File: config.mk
export PLATFORM = asap7
export DESIGN_NAME = seq_detector_param_flat
export DESIGN_NICKNAME = d
export VERILOG_FILES = /design/src/rtl/seq_detector_param_if.sv /design/src/rtl/seq_detector_param.sv /design/src/flat_wrapper.sv
export SDC_FILE = /design/constraint.sdc
export NUM_CORES = 1
export LEC_CHECK = 0
export ABC_AREA = 1
export CAP_MARGIN = 20
export CORE_MARGIN = 1
export CORE_UTILIZATION = 51
export CORNER = TC
export CTS_CLUSTER_SIZE = 10
export DETAILED_ROUTE_END_ITERATION = 12
export DONT_BUFFER_PORTS = 1
export PLACE_DENSITY = 0.69
export SLEW_MARGIN = 5
export SYNTH_ARGS = -nofsm -noshare
export SYNTH_HDL_FRONTEND = slang
export SYNTH_SLANG_ARGS = --single-unit
File: constraint.sdc
# times in ps, capacitances in fF
create_clock -name clk -period 820 [get_ports clk]
set_clock_uncertainty 20 [all_clocks]
set_input_delay 41 -clock clk [delete_from_list [all_inputs] [get_ports clk]]
set_output_delay 41 -clock clk [all_outputs]
set_load 0.5 [all_outputs]
File: src/rtl/seq_detector_param_if.sv
// Bus bundle for seq_detector_param: serial input, configuration strobe,
// counter clear, detect/count outputs and debug state taps.
interface seq_detector_param_if #(
  parameter int PAT_W  = 4,
  parameter int CNT_W  = 8,
  parameter int FILL_W = $clog2(PAT_W + 1)
);
  // Handshake: din_bit is qualified by din_valid. There is no backpressure,
  // so every cycle with din_valid=1 consumes one bit. cfg_load and cnt_clr
  // are single-cycle strobes.
  logic             din_valid;
  logic             din_bit;
  logic             cfg_load;
  logic [PAT_W-1:0] cfg_pattern;
  logic             cfg_overlap;
  logic             cnt_clr;

  logic             detect_out;
  logic [CNT_W-1:0] det_count;
  logic             count_sat;

  logic [FILL_W-1:0] dbg_fill;
  logic [PAT_W-1:0]  dbg_hist;
  logic [PAT_W-1:0]  dbg_pattern;
  logic              dbg_overlap;

  modport master (
    output din_valid, din_bit, cfg_load, cfg_pattern, cfg_overlap, cnt_clr,
    input  detect_out, det_count, count_sat,
    input  dbg_fill, dbg_hist, dbg_pattern, dbg_overlap
  );

  modport slave (
    input  din_valid, din_bit, cfg_load, cfg_pattern, cfg_overlap, cnt_clr,
    output detect_out, det_count, count_sat,
    output dbg_fill, dbg_hist, dbg_pattern, dbg_overlap
  );
endinterface

File: src/rtl/seq_detector_param.sv
// Serial bit-pattern detector with a run-time loadable pattern, overlap or
// non-overlap matching, a registered detect pulse and a saturating counter.
module seq_detector_param #(
  parameter int               PAT_W    = 4,
  parameter logic [PAT_W-1:0] PAT_INIT = PAT_W'(4'b0110),
  parameter int               CNT_W    = 8
) (
  input  logic                 clk,
  input  logic                 rstn,
  seq_detector_param_if.slave  bus
);
  localparam int FILL_W = $clog2(PAT_W + 1);
  localparam logic [FILL_W-1:0] FILL_FULL = FILL_W'(PAT_W);
  localparam logic [FILL_W-1:0] FILL_LAST = FILL_W'(PAT_W - 1);

  logic [PAT_W-1:0]  pattern_q, pattern_d;
  logic              overlap_q, overlap_d;
  logic [PAT_W-1:0]  hist_q, hist_d;
  logic [FILL_W-1:0] fill_q, fill_d;
  logic              detect_q, detect_d;
  logic [CNT_W-1:0]  count_q, count_d;
  logic              sat_q, sat_d;

  logic [PAT_W-1:0]  nxt;
  logic              match;

  // State register. Reset is active-high despite the port name.
  always_ff @(posedge clk or posedge rstn) begin
    if (rstn) begin
      pattern_q <= PAT_INIT;
      overlap_q <= 1'b1;
      hist_q    <= '0;
      fill_q    <= '0;
      detect_q  <= 1'b0;
      count_q   <= '0;
      sat_q     <= 1'b0;
    end else begin
      pattern_q <= pattern_d;
      overlap_q <= overlap_d;
      hist_q    <= hist_d;
      fill_q    <= fill_d;
      detect_q  <= detect_d;
      count_q   <= count_d;
      sat_q     <= sat_d;
    end
  end

  // Next-state: configuration load takes priority over a valid data bit.
  always_comb begin
    pattern_d = pattern_q;
    overlap_d = overlap_q;
    hist_d    = hist_q;
    fill_d    = fill_q;
    detect_d  = 1'b0;
    match     = 1'b0;
    nxt       = {hist_q[PAT_W-2:0], bus.din_bit};

    if (bus.cfg_load) begin
      pattern_d = bus.cfg_pattern;
      overlap_d = bus.cfg_overlap;
      hist_d    = '0;
      fill_d    = '0;
    end else if (bus.din_valid) begin
      // fill gate stops an all-zero pattern matching the cleared history
      match  = (fill_q >= FILL_LAST) && (nxt == pattern_q);
      hist_d = nxt;
      if (match && !overlap_q) begin
        fill_d = '0;
      end else if (fill_q != FILL_FULL) begin
        fill_d = fill_q + FILL_W'(1);
      end
      detect_d = match;
    end
  end

  // Counter: clear beats a coincident match; the pulse itself is unaffected.
  always_comb begin
    count_d = count_q;
    if (bus.cnt_clr) begin
      count_d = '0;
    end else if (match && !sat_q) begin
      count_d = count_q + CNT_W'(1);
    end
    sat_d = &count_d;
  end

  // Outputs come straight from flops.
  assign bus.detect_out  = detect_q;
  assign bus.det_count   = count_q;
  assign bus.count_sat   = sat_q;
  assign bus.dbg_fill    = fill_q;
  assign bus.dbg_hist    = hist_q;
  assign bus.dbg_pattern = pattern_q;
  assign bus.dbg_overlap = overlap_q;
endmodule

File: src/flat_wrapper.sv
// flat-port wrapper written by rule: the top's interface ports become plain ports
module seq_detector_param_flat 
#(
  parameter int               PAT_W    = 4,
  parameter logic [PAT_W-1:0] PAT_INIT = PAT_W'(4'b0110),
  parameter int               CNT_W    = 8
)
  (clk, rstn, bus_din_valid, bus_din_bit, bus_cfg_load, bus_cfg_pattern, bus_cfg_overlap, bus_cnt_clr, bus_detect_out, bus_det_count, bus_count_sat, bus_dbg_fill, bus_dbg_hist, bus_dbg_pattern, bus_dbg_overlap);
  seq_detector_param_if #(.PAT_W(PAT_W), .CNT_W(CNT_W)) bus_i ();
  input  logic clk;
  input  logic rstn;
  input wire logic [$bits(bus_i.din_valid)-1:0] bus_din_valid;
  input wire logic [$bits(bus_i.din_bit)-1:0] bus_din_bit;
  input wire logic [$bits(bus_i.cfg_load)-1:0] bus_cfg_load;
  input wire logic [$bits(bus_i.cfg_pattern)-1:0] bus_cfg_pattern;
  input wire logic [$bits(bus_i.cfg_overlap)-1:0] bus_cfg_overlap;
  input wire logic [$bits(bus_i.cnt_clr)-1:0] bus_cnt_clr;
  output wire logic [$bits(bus_i.detect_out)-1:0] bus_detect_out;
  output wire logic [$bits(bus_i.det_count)-1:0] bus_det_count;
  output wire logic [$bits(bus_i.count_sat)-1:0] bus_count_sat;
  output wire logic [$bits(bus_i.dbg_fill)-1:0] bus_dbg_fill;
  output wire logic [$bits(bus_i.dbg_hist)-1:0] bus_dbg_hist;
  output wire logic [$bits(bus_i.dbg_pattern)-1:0] bus_dbg_pattern;
  output wire logic [$bits(bus_i.dbg_overlap)-1:0] bus_dbg_overlap;
  assign bus_i.din_valid = bus_din_valid;
  assign bus_i.din_bit = bus_din_bit;
  assign bus_i.cfg_load = bus_cfg_load;
  assign bus_i.cfg_pattern = bus_cfg_pattern;
  assign bus_i.cfg_overlap = bus_cfg_overlap;
  assign bus_i.cnt_clr = bus_cnt_clr;
  assign bus_detect_out = bus_i.detect_out;
  assign bus_det_count = bus_i.det_count;
  assign bus_count_sat = bus_i.count_sat;
  assign bus_dbg_fill = bus_i.dbg_fill;
  assign bus_dbg_hist = bus_i.dbg_hist;
  assign bus_dbg_pattern = bus_i.dbg_pattern;
  assign bus_dbg_overlap = bus_i.dbg_overlap;
  seq_detector_param #(.PAT_W(PAT_W), .PAT_INIT(PAT_INIT), .CNT_W(CNT_W)) u_core (.clk(clk), .rstn(rstn), .bus(bus_i));
endmodule
==> results of run 1 <==
==> power breakdown <==
part | leakage, nW | internal [mW] | switching, mW
clock network | 0.205 | 0.00384 | 0.00950
registers | 3.32 | 0.0216 | 0.00261
logic | 11.5 | 0.00619 | 0.00906
==> Yosys cell counts <==
| library cell | n |
|---|---|
| XNOR2x2 | 1 |
| AO22x1 | 4 |
| DFFASRHQNx1 | 22 |
| AND2x2 | 2 |
| TIEHIx1 | 1 |
| NOR2x1 | 13 |
| BUFx12f | 1 |
| NOR3x2 | 3 |
| XOR2x2 | 9 |
| NAND2x1 | 9 |
| OR2x2 | 1 |
| AO21x1 | 7 |
| BUFx8 | 1 |
| OAI21x1 | 8 |
| INVx2 | 2 |
| AND3x1 | 1 |
| OAI22x1 | 1 |
| INVx1 | 28 |
| AOI21x1 | 9 |
| BUFx2 | 1 |
| NAND3x1 | 2 |
| NOR3x1 | 2 |
| XNOR2x1 | 2 |
| NAND2x2 | 3 |
| NOR2x2 | 6 |
| INVx3 | 1 |
| OA21x2 | 1 |
| NAND3x2 | 4 |
==> layout by cell type, fill, tap and decap left out, drive strengths merged, types with 4 or more instances in the layout <==
| cell | count |
|---|---|
| INV | 31 |
| DFFASRHQN | 22 |
| TIEHI | 22 |
| BUF | 20 |
| NOR2 | 19 |
| NAND2 | 12 |
| XOR2 | 9 |
| AOI21 | 9 |
| OAI21 | 8 |
| AO21 | 7 |
| NAND3 | 6 |
| NOR3 | 5 |
| AO22 | 4 |
==> final timing paths <==
check,start,end,slack (ps),cells after the start
setup reg to reg,u_core.bus.dbg_fill[2],u_core.bus.count_sat,503,9
hold / removal,rstn,u_core.bus.dbg_fill[0],-0.8,1
setup / recovery,u_core.bus.dbg_fill[2],u_core.bus.count_sat,503,9
max in group asynchronous,rstn,u_core.bus.dbg_pattern[2],702,1
min in group clk,bus_cfg_overlap,u_core.bus.dbg_overlap,2,3
hold reg to reg,u_core.bus.det_count[3],u_core.bus.det_count[3],44,1
==> state kept, by name, summed over array words and instances (netlist names) <==
signal / count
u_core.bus.dbg_fill: 3
u_core.bus.dbg_overlap: 1
u_core.bus.dbg_hist: 4
u_core.bus.det_count: 8
u_core.bus.dbg_pattern: 4
u_core.bus.count_sat: 1
u_core.bus.detect_out: 1
==> cells by family (layout without fill, tap and decap cells) <==
family / Yosys count / in the layout / share of synthesized area, %
flip-flops: 22 / 22 / 38.1
buffers and inverters: 34 / 51 / 8.79
AO/OA/AOI/OAI: 30 / 30 / 15.4
AND/OR/NAND/NOR: 46 / 46 / 28.6
other: 1 / 22 / 0.200
XOR/XNOR: 12 / 12 / 8.92
==> cell type report <==
cell class	instances	area [um2]
well taps	46	1.34
tie cells	22	0.962
multi-input cells	88	11.6
fillers	221	15.1
clock buffers	3	0.219
repair buffers	17	1.24
flip-flops and latches	22	8.34
inverters	31	1.41
==> routing by layer <==
layer | wire, um | vias to the layer above
M7 | 0 | -
M6 | 0 | 0
M5 | 16 | 0
M4 | 25 | 23
M3 | 178 | 50
M2 | 130 | 725
M1 | - | 491
==> per-stage QoR <==
stage | utilization, % | instances | instance area, um2 | setup WS [ps] | hold slack (ps)
2_1_floorplan | - | 166 | 22.8 | 521 | 27.7
3_3_place_gp | 58.8 | 209 | 23.6 | 512 | 19.3
6_report | 62.4 | 229 | 25.1 | 503 | -0.773
3_5_place_dp | 58.8 | 209 | 23.6 | 507 | 19.1
4_1_cts | 62.4 | 229 | 25.1 | 503 | 0.210
5_1_grt | 62.4 | 229 | 25.1 | 490 | 0.526
==> flow_summary_export.csv, run 1 <==
group,metric,value,unit
power_and_ir_drop,powerDensity,2100,nW/um2
setup_path,crit_chain,"OAI21x1 > NAND2x2 > NOR2x2 > NAND3x2 > NOR2x2 > AO21x1 > NOR2x2 > NAND2x1 > NOR3x2",
setup_path,slowest_delay,88,ps
timing,finalHoldViolCount,8,
synth,ys_warn_count,1,
global_routing,grt_pass1_vias,1346,
floorplanning,fp.dieH,8.55,um
timing,max_slew.worst_pin.slew,197,ps
clocking,clk_path_buf_depth,2,
detailed_routing,wl_per_cell,1.53,um
setup_path,slowest_stage,"DFFASRHQNx1",
timing,holdWs,-0.773,ps
synth,synth_area_leaders,"DFFASRHQNx1 (38%), XOR2x2 (6.6%), INVx1 (5.6%)",
setup_path,critPathKind,"flip-flop to flip-flop",
power_and_ir_drop,total_power,52.8,uW
placement,gp_congestion,0.485,
timing,rsz0062_at_grt,"no",
final_layout,drive_gt1_share,29.0,%
setup_path,cp_top_family,"simple AND/OR/NAND/NOR gates",
detailed_routing,drt_wl_total,350,um
clocking,root_buffer,"BUFx2",
floorplanning,io_pins,33,
global_routing,busiest_layer,"M2",
setup_path,cp_max_fo,5,
synth,syn_avg_cell_area,0.151,um2
global_routing,m4_usage,2.14,%
clocking,cts_buffers,3,
final_layout,area_delta_synth_final,14.6,%
clocking,cts_hold_buf,17,
clocking,clkLatencyLatePin,48,ps
clocking,clkTransAtPathRegs,38,ps
global_routing,overflow,0,
placement,io_buffers,0,
setup_path,crit_required,831,ps
global_routing,grt_max_degree,23,
synth,syn-instance-count,145,
detailed_routing,first_pass_iters,2,
synth,yosysTopAreaCell,"DFFASRHQNx1",
synth,synth_top_area_share,38.1,%
setup_path,cpMostUsedCell,"NOR2x2",
floorplanning,initial_core_util,54.4,%
final_layout,num_antenna_cells,0,
setup_path,path_buf_inv,0,
clocking,cts_resized,0,
timing,fmax,3160,MHz
placement,dp_hpwl,282,um
timing,setup-tns-final,0,ps
global_routing,m2_usage,13.7,%
synth,ys_seq_elements,22,
final_layout,finalNetCount,196,
floorplanning,coreArea,40.2,um2
global_routing,use_m3,13.0,%
floorplanning,rows,23,
clocking,htree_levels,1,
setup_path,worst_ep_arrival_time,328,ps
synth,synth_cell_types,28,
clocking,post-cts-setup-buffers,0,
detailed_routing,vias,1289,
clocking,cts_tree,"done",
clocking,cts_sinks,22,
status,status,"complete, but fails checks",
status,violations,"negative hold slack",
synth,ys_seq_area_share,38.1,%
detailed_routing,drt-vias-per-instance,5.63,
detailed_routing,antenna_left,0,
setup_path,cp-start-kind,"flip-flop",
timing,fin_crit,317,ps
global_routing,grt_first_pass_wirelength,606,um
power_and_ir_drop,leakage,15.0,nW
setup_path,critPathCaptureType,"flip-flop",
timing,setup_violations,0,
floorplanning,die_x,8.55,um
global_routing,grtUsageTotal,6.37,%
power_and_ir_drop,peakVddDrop,632,uV
detailed_routing,drtIter0Drc,13,
hold_path,hp-class,"primary input to async pin",
job,maxCapViolCount,0,
floorplanning,dieArea,73.1,um2
timing,period_share,38.6,%
synth,synth_area,21.9,um2
timing,report.final.slew_viol_count,0,
timing,relSlewSlack,38.4,%
detailed_routing,drc,0,
Note: power is estimated with default switching activity, not from simulation.
==> run 2, diff against run 1 <==
- ABC_AREA: 1 -> 0
- clock period: 820 -> 300 ps (I/O delays scaled with it)
==> flow_summary_export.csv, run 2 <==
group,metric,value,unit
status,status,"complete, no violations",
final_layout,area_delta_synth_final,35.7,%
synth,synthArstFlopShare,100,%
setup_path,critPathKind,"flip-flop to flip-flop",
synth,synth_common_cells,"INVx1 (27), DFFASRHQNx1 (22), NAND2x1 (11)",
detailed_routing,antenna_left,0,
timing,fmax,3380,MHz
setup_path,rr_endpoint,"u_core.bus.count_sat",
floorplanning,dieArea,62.1,um2
hold_path,whs_path_depth,5,
setup_path,cp-start-kind,"flip-flop",
setup_path,cpMostUsedCell,"XNOR2x1",
timing,max_slew.worst_pin.slew,61.8,ps
floorplanning,initial_core_util,53.4,%
hold_path,worstHoldStart,"bus_cnt_clr",
clocking,clkLatencyLatePin,48,ps
clocking,cts_sinks,22,
global_routing,grt_first_pass_wirelength,559,um
timing,relSlewSlack,80.7,%
setup_path,crit_required,312,ps
detailed_routing,drt-vias-per-instance,5.64,
synth,ys_seq_elements,22,
synth,synth_area_leaders,"DFFASRHQNx1 (47%), INVx1 (6.7%), NAND2x1 (5.5%)",
floorplanning,coreArea,33.1,um2
setup_path,critPathCaptureType,"flip-flop",
floorplanning,rows,21,
clocking,post-cts-setup-buffers,0,
clocking,cts_tree,"done",
setup_path,worst_ep_arrival_time,308,ps
clocking,root_buffer,"BUFx2",
clocking,clk_path_buf_depth,2,
synth,yosysTopAreaCell,"DFFASRHQNx1",
floorplanning,fp.dieH,7.88,um
setup_path,cp_max_fo,8,
clocking,cts_buffers,3,
synth,synthXorXnorAreaFrac,7.52,%
setup_path,slowest_stage,"DFFASRHQNx1",
setup_path,slowest_delay,72,ps
synth,yosys.area_share.simple,24.5,%
power_and_ir_drop,leakage,16.6,nW
detailed_routing,drc,0,
timing,rsz0062_at_grt,"yes",
final_layout,utilization,72.4,%
synth,syn_avg_cell_area,0.145,um2
global_routing,grt_pass1_vias,1331,
synth,ys_warn_count,1,
detailed_routing,wl_per_cell,1.43,um
final_layout,fill_cells,169,
synth,synth_top_flop_cell,"DFFASRHQNx1",
detailed_routing,drtIter0Drc,7,
detailed_routing,first_pass_iters,3,
synth,synth_comb_area_leader,"simple AND/OR/NAND/NOR gates",
setup_path,path_buf_inv,0,
timing,period_share,98.7,%
final_layout,final_common_cell,"BUFx2",
power_and_ir_drop,peakVddDrop,3700,uV
setup_path,reg2reg_from,"u_core.bus.dbg_pattern[3]",
final_layout,drive_gt1_share,43.1,%
detailed_routing,vias,1347,
clocking,clkTransAtPathRegs,36,ps
final_layout,num_antenna_cells,0,
setup_path,r2r_slack,4,ps
hold_path,hp-class,"primary input to flip-flop",
timing,fin_crit,296,ps
placement,gp_congestion,0.491,
placement,dp_hpwl,256,um
synth,post_synth_fa_ha_maj_area_fraction,0,%
global_routing,grtUsageTotal,7.24,%
global_routing,overflow,0,
timing,setup-tns-final,0,ps
final_layout,finalNetCount,210,
synth,synth_compound_area_share,12.5,%
power_and_ir_drop,powerDensity,6100,nW/um2
job,maxCapViolCount,0,
clocking,htree_levels,1,
detailed_routing,drt_wl_total,341,um
timing,finalHoldViolCount,0,
synth,synth_area,17.6,um2
synth,syn-instance-count,122,
final_layout,largest_reg_flops,8,
setup_path,crit_chain,"XNOR2x1 > AND5x2 > AND4x1 > XNOR2x1 > AND4x2",
setup_path,cp_top_family,"simple AND/OR/NAND/NOR gates",
hold_path,holdPathEnd,"u_core.bus.det_count[0]",
timing,report.final.slew_viol_count,0,
timing,setup_violations,0,
placement,io_buffers,0,
floorplanning,die_x,7.88,um
synth,synth_cell_types,28,
floorplanning,io_pins,33,
synth,synth_top_area_share,47.3,%
synth,synth.most_common_cell,"INVx1",
global_routing,grt_max_degree,16,
setup_path,reg2regPathDepth,5,
timing,holdWs,1.88,ps
synth,ys_seq_area_share,47.3,%
final_layout,most-common-layout-cells,"BUFx2 (42), INVx1 (27), DFFASRHQNx1 (22), TIEHIx1 (22), BUFx3 (15)",
[run 2: changes by cell type in the layout (fill, tap and decap cells not counted), sizes merged, moves of 6 or more]
cell and change:
AND4 +6, NOR2 -18, OAI21 -6, XOR2 -8, AOI21 -7, BUF +37
[run 2: worst register-to-register path: stages (launching register included)]
cell         delay [ps]
DFFASRHQNx1          72
XNOR2x1              31
AND5x2               54
AND4x1               42
XNOR2x1              26
AND4x2               37
[run 2: how the worst max path moves through the flow]
| stage | startpoint | end | depth (start not counted) | slack (ps) |
|---|---|---|---|---|
| floorplan | u_core.bus.dbg_hist[2] | u_core.bus.count_sat | 5 | 9 |
| global placement | u_core.bus.dbg_pattern[0] | u_core.bus.count_sat | 5 | 14 |
| detailed placement | u_core.bus.dbg_pattern[0] | u_core.bus.count_sat | 5 | 8 |
| CTS | u_core.bus.dbg_hist[1] | u_core.bus.count_sat | 5 | 4 |
| global route | u_core.bus.dbg_hist[1] | u_core.bus.count_sat | 5 | -0.07 |
| finish | u_core.bus.dbg_pattern[3] | u_core.bus.count_sat | 5 | 4 |
[run 2: power by group]
| part | switching, mW | internal [mW] | total, mW | leakage, nW |
|---|---|---|---|---|
| clock network | 0.0255 | 0.0105 | 0.0360 | 0.205 |
| registers | 0.00409 | 0.0621 | 0.0662 | 3.43 |
| logic | 0.0210 | 0.0228 | 0.0438 | 13.0 |
| total | 0.0506 | 0.0954 | 0.146 | 16.6 |
[run 2: routing by layer]
metal	wire length (um)	track usage (%)	vias up
M1	-	-	524
M2	111	12.9	723
M3	183	17.1	78
M4	28	2.50	22
M5	18	2.74	0
M6	0	0	0
M7	0	0	-
[run 2: through the flow]
step                      std cells  setup slack, ps  instance area [um2]  total power, mW
after global routing            239          -0.0721                 23.9            0.150
after global placement          197             14.3                 20.9            0.100
after floorplan                 143             8.59                 18.6           0.0930
after CTS                       239             4.31                 23.9            0.146
after detailed placement        197             7.61                 20.9            0.101
final                           239             3.92                 23.9            0.146
[run 2: kinds of logic after synthesis]
group	count (synthesis)
AOI/OAI and AO/OA	20
xor gates and xnor gates	8
buffers and inverters	30
DFF	22
other	1
and+or+nand+nor	41
[run 2: layout make-up]
| class | count | area [um2] | area share [%] |
|---|---|---|---|
| Multi-Input combinational cell | 69 | 7.86 | 32.8 |
| Sequential cell | 22 | 8.34 | 34.8 |
| Inverter | 27 | 1.18 | 4.93 |
| Tie cell | 22 | 0.962 | 4.02 |
| Timing Repair Buffer | 54 | 4.16 | 17.4 |
| Tap cell | 42 | 1.22 | 5.12 |
| Clock buffer | 3 | 0.219 | 0.914 |
[run 2: timing repair]
item,CTS,global route
setup endpoints to repair,0,1
gates resized for setup,0,0
hold buffers,39,0
hold endpoints to repair,35,0
==> run 3, diff against run 2 <==
- BUFFER_PORTS_ARGS: default -> -buffer_cell BUFx2_ASAP7_75t_R
- DONT_BUFFER_PORTS: 1 -> default
- PLACE_DENSITY: 0.69 -> 0.77
==> flow_summary_export.csv, run 3 (same netlist as run 2, synthesis figures left out) <==
group,metric,value,unit
status,status,"complete, no violations",
clocking,clkTransAtPathRegs,34,ps
power_and_ir_drop,leakage,18.8,nW
timing,finalHoldViolCount,0,
setup_path,critPathLaunch,"u_core.bus.dbg_pattern[1]",
clocking,htree_levels,1,
floorplanning,rows,21,
power_and_ir_drop,peakVddDrop,4570,uV
clocking,root_buffer,"BUFx2",
floorplanning,die_x,7.88,um
placement,dp_hpwl,274,um
timing,fmax,3440,MHz
setup_path,reg2reg_from,"u_core.bus.dbg_pattern[1]",
timing,report.final.slew_viol_count,0,
setup_path,critPathCaptureType,"flip-flop",
timing,setup_ws,9.07,ps
clocking,cts_buffers,3,
placement,io_buffers,32,
setup_path,rr_endpoint,"u_core.bus.count_sat",
setup_path,endpoint,"u_core.bus.count_sat",
detailed_routing,first_pass_iters,4,
setup_path,critPathKind,"flip-flop to flip-flop",
hold_path,hp-class,"primary input to async pin",
timing,fin_crit,291,ps
floorplanning,initial_core_util,53.4,%
floorplanning,io_pins,33,
final_layout,finalNetCount,229,
global_routing,grt_first_pass_wirelength,607,um
setup_path,cp_max_fo,7,
floorplanning,dieArea,62.1,um2
placement,dp_worst_setup_slack,7.40,ps
clocking,cts_sinks,22,
global_routing,grt_max_degree,16,
final_layout,area_delta_synth_final,43.6,%
global_routing,overflow,0,
final_layout,final_common_cell,"BUFx2",
setup_path,r2r_slack,9,ps
setup_path,crit_required,311,ps
detailed_routing,wl_per_cell,1.38,um
global_routing,grtUsageTotal,7.85,%
floorplanning,coreArea,33.1,um2
final_layout,most-common-layout-cells,"BUFx2 (60), INVx1 (27), DFFASRHQNx1 (22), TIEHIx1 (22), BUFx3 (16)",
timing,period_share,97.0,%
setup_path,cp-start-kind,"flip-flop",
final_layout,drive_gt1_share,48.1,%
detailed_routing,drt_wl_total,357,um
setup_path,worst_ep_arrival_time,302,ps
detailed_routing,antenna_left,0,
detailed_routing,m4_length,36,um
job,maxCapViolCount,0,
timing,relSlewSlack,63.2,%
timing,rsz0062_at_grt,"no",
detailed_routing,drtIter0Drc,9,
placement,gp_congestion,0.500,
setup_path,reg2regPathDepth,5,
global_routing,grt_pass1_vias,1445,
detailed_routing,wl_m3,181,um
clocking,clk_path_buf_depth,2,
clocking,clkLatencyLatePin,47,ps
power_and_ir_drop,powerDensity,5940,nW/um2
final_layout,num_antenna_cells,0,
final_layout,largest_reg_flops,8,
timing,setup_violations,0,
detailed_routing,drt-vias-per-instance,5.56,
detailed_routing,drc,0,
detailed_routing,vias,1435,
power_and_ir_drop,total_power,151,uW
clocking,cts_tree,"done",
timing,setup-tns-final,0,ps
timing,max_slew.worst_pin.slew,118,ps
detailed_routing,wl_m2,119,um
floorplanning,fp.dieH,7.88,um
run 3: cell type report:
| type | instances | area (um2) |
|---|---|---|
| Clock buffer | 3 | 0.219 |
| Fill cell | 152 | 7.73 |
| Sequential cell | 22 | 8.34 |
| Multi-Input combinational cell | 69 | 7.86 |
| Timing Repair Buffer | 73 | 5.55 |
| Tap cell | 42 | 1.22 |
| Tie cell | 22 | 0.962 |
| Inverter | 27 | 1.18 |
run 3: repair_timing:
item,in CTS,in global routing
endpoints found under the setup margin,0,1
hold buffers,25,0
endpoints found under the hold margin,33,0
gates resized for setup,0,0
setup buffers,0,2
run 3: stage by stage:
stage / cell area, um2 / hold slack (ps) / instances / util [%]
finish: 25.3 / 2.22 / 258 / 76.6
global route: 25.3 / 2.51 / 258 / 76.6
CTS: 25.2 / 2.15 / 256 / 76.1
detailed placement: 23.1 / 13.5 / 228 / 69.9
global placement: 23.1 / 13.4 / 228 / 69.9
floorplan: 18.6 / -8.39 / 143 / -
run 3: worst min-delay path by stage:
stage / start / endpoint / cells past startpoint
floorplan: bus_cnt_clr / u_core.bus.det_count[0] / 1
global placement: bus_cnt_clr / u_core.bus.det_count[0] / 2
detailed placement: bus_cnt_clr / u_core.bus.det_count[0] / 2
CTS: rstn / u_core.bus.dbg_hist[2] / 4
global route: bus_cfg_load / u_core.bus.dbg_fill[2] / 4
finish: rstn / u_core.bus.dbg_pattern[0] / 4
run 3: routing by layer:
layer,part of all wire (%),GRT usage (%),vias up
M1,-,-,562
M2,33,15.3,762
M3,51,17.3,91
M4,10,2.71,20
M5,5.3,3.10,0
M6,0,0,0
M7,0,0,-
run 3: power by group:
part | total [mW] | switching (mW) | leakage (nW) | internal [mW]
clock network | 0.0351 | 0.0246 | 0.205 | 0.0105
logic | 0.0493 | 0.0228 | 15.2 | 0.0265
registers | 0.0662 | 0.00404 | 3.43 | 0.0622
total | 0.151 | 0.0515 | 18.8 | 0.0991
run 3: worst max-delay path: stages, from the launching register on:
cell and delay [ps]:
DFFASRHQNx1 69, XNOR2x2 36, AND5x2 50, AND4x1 39
XNOR2x1 25, AND4x2 36
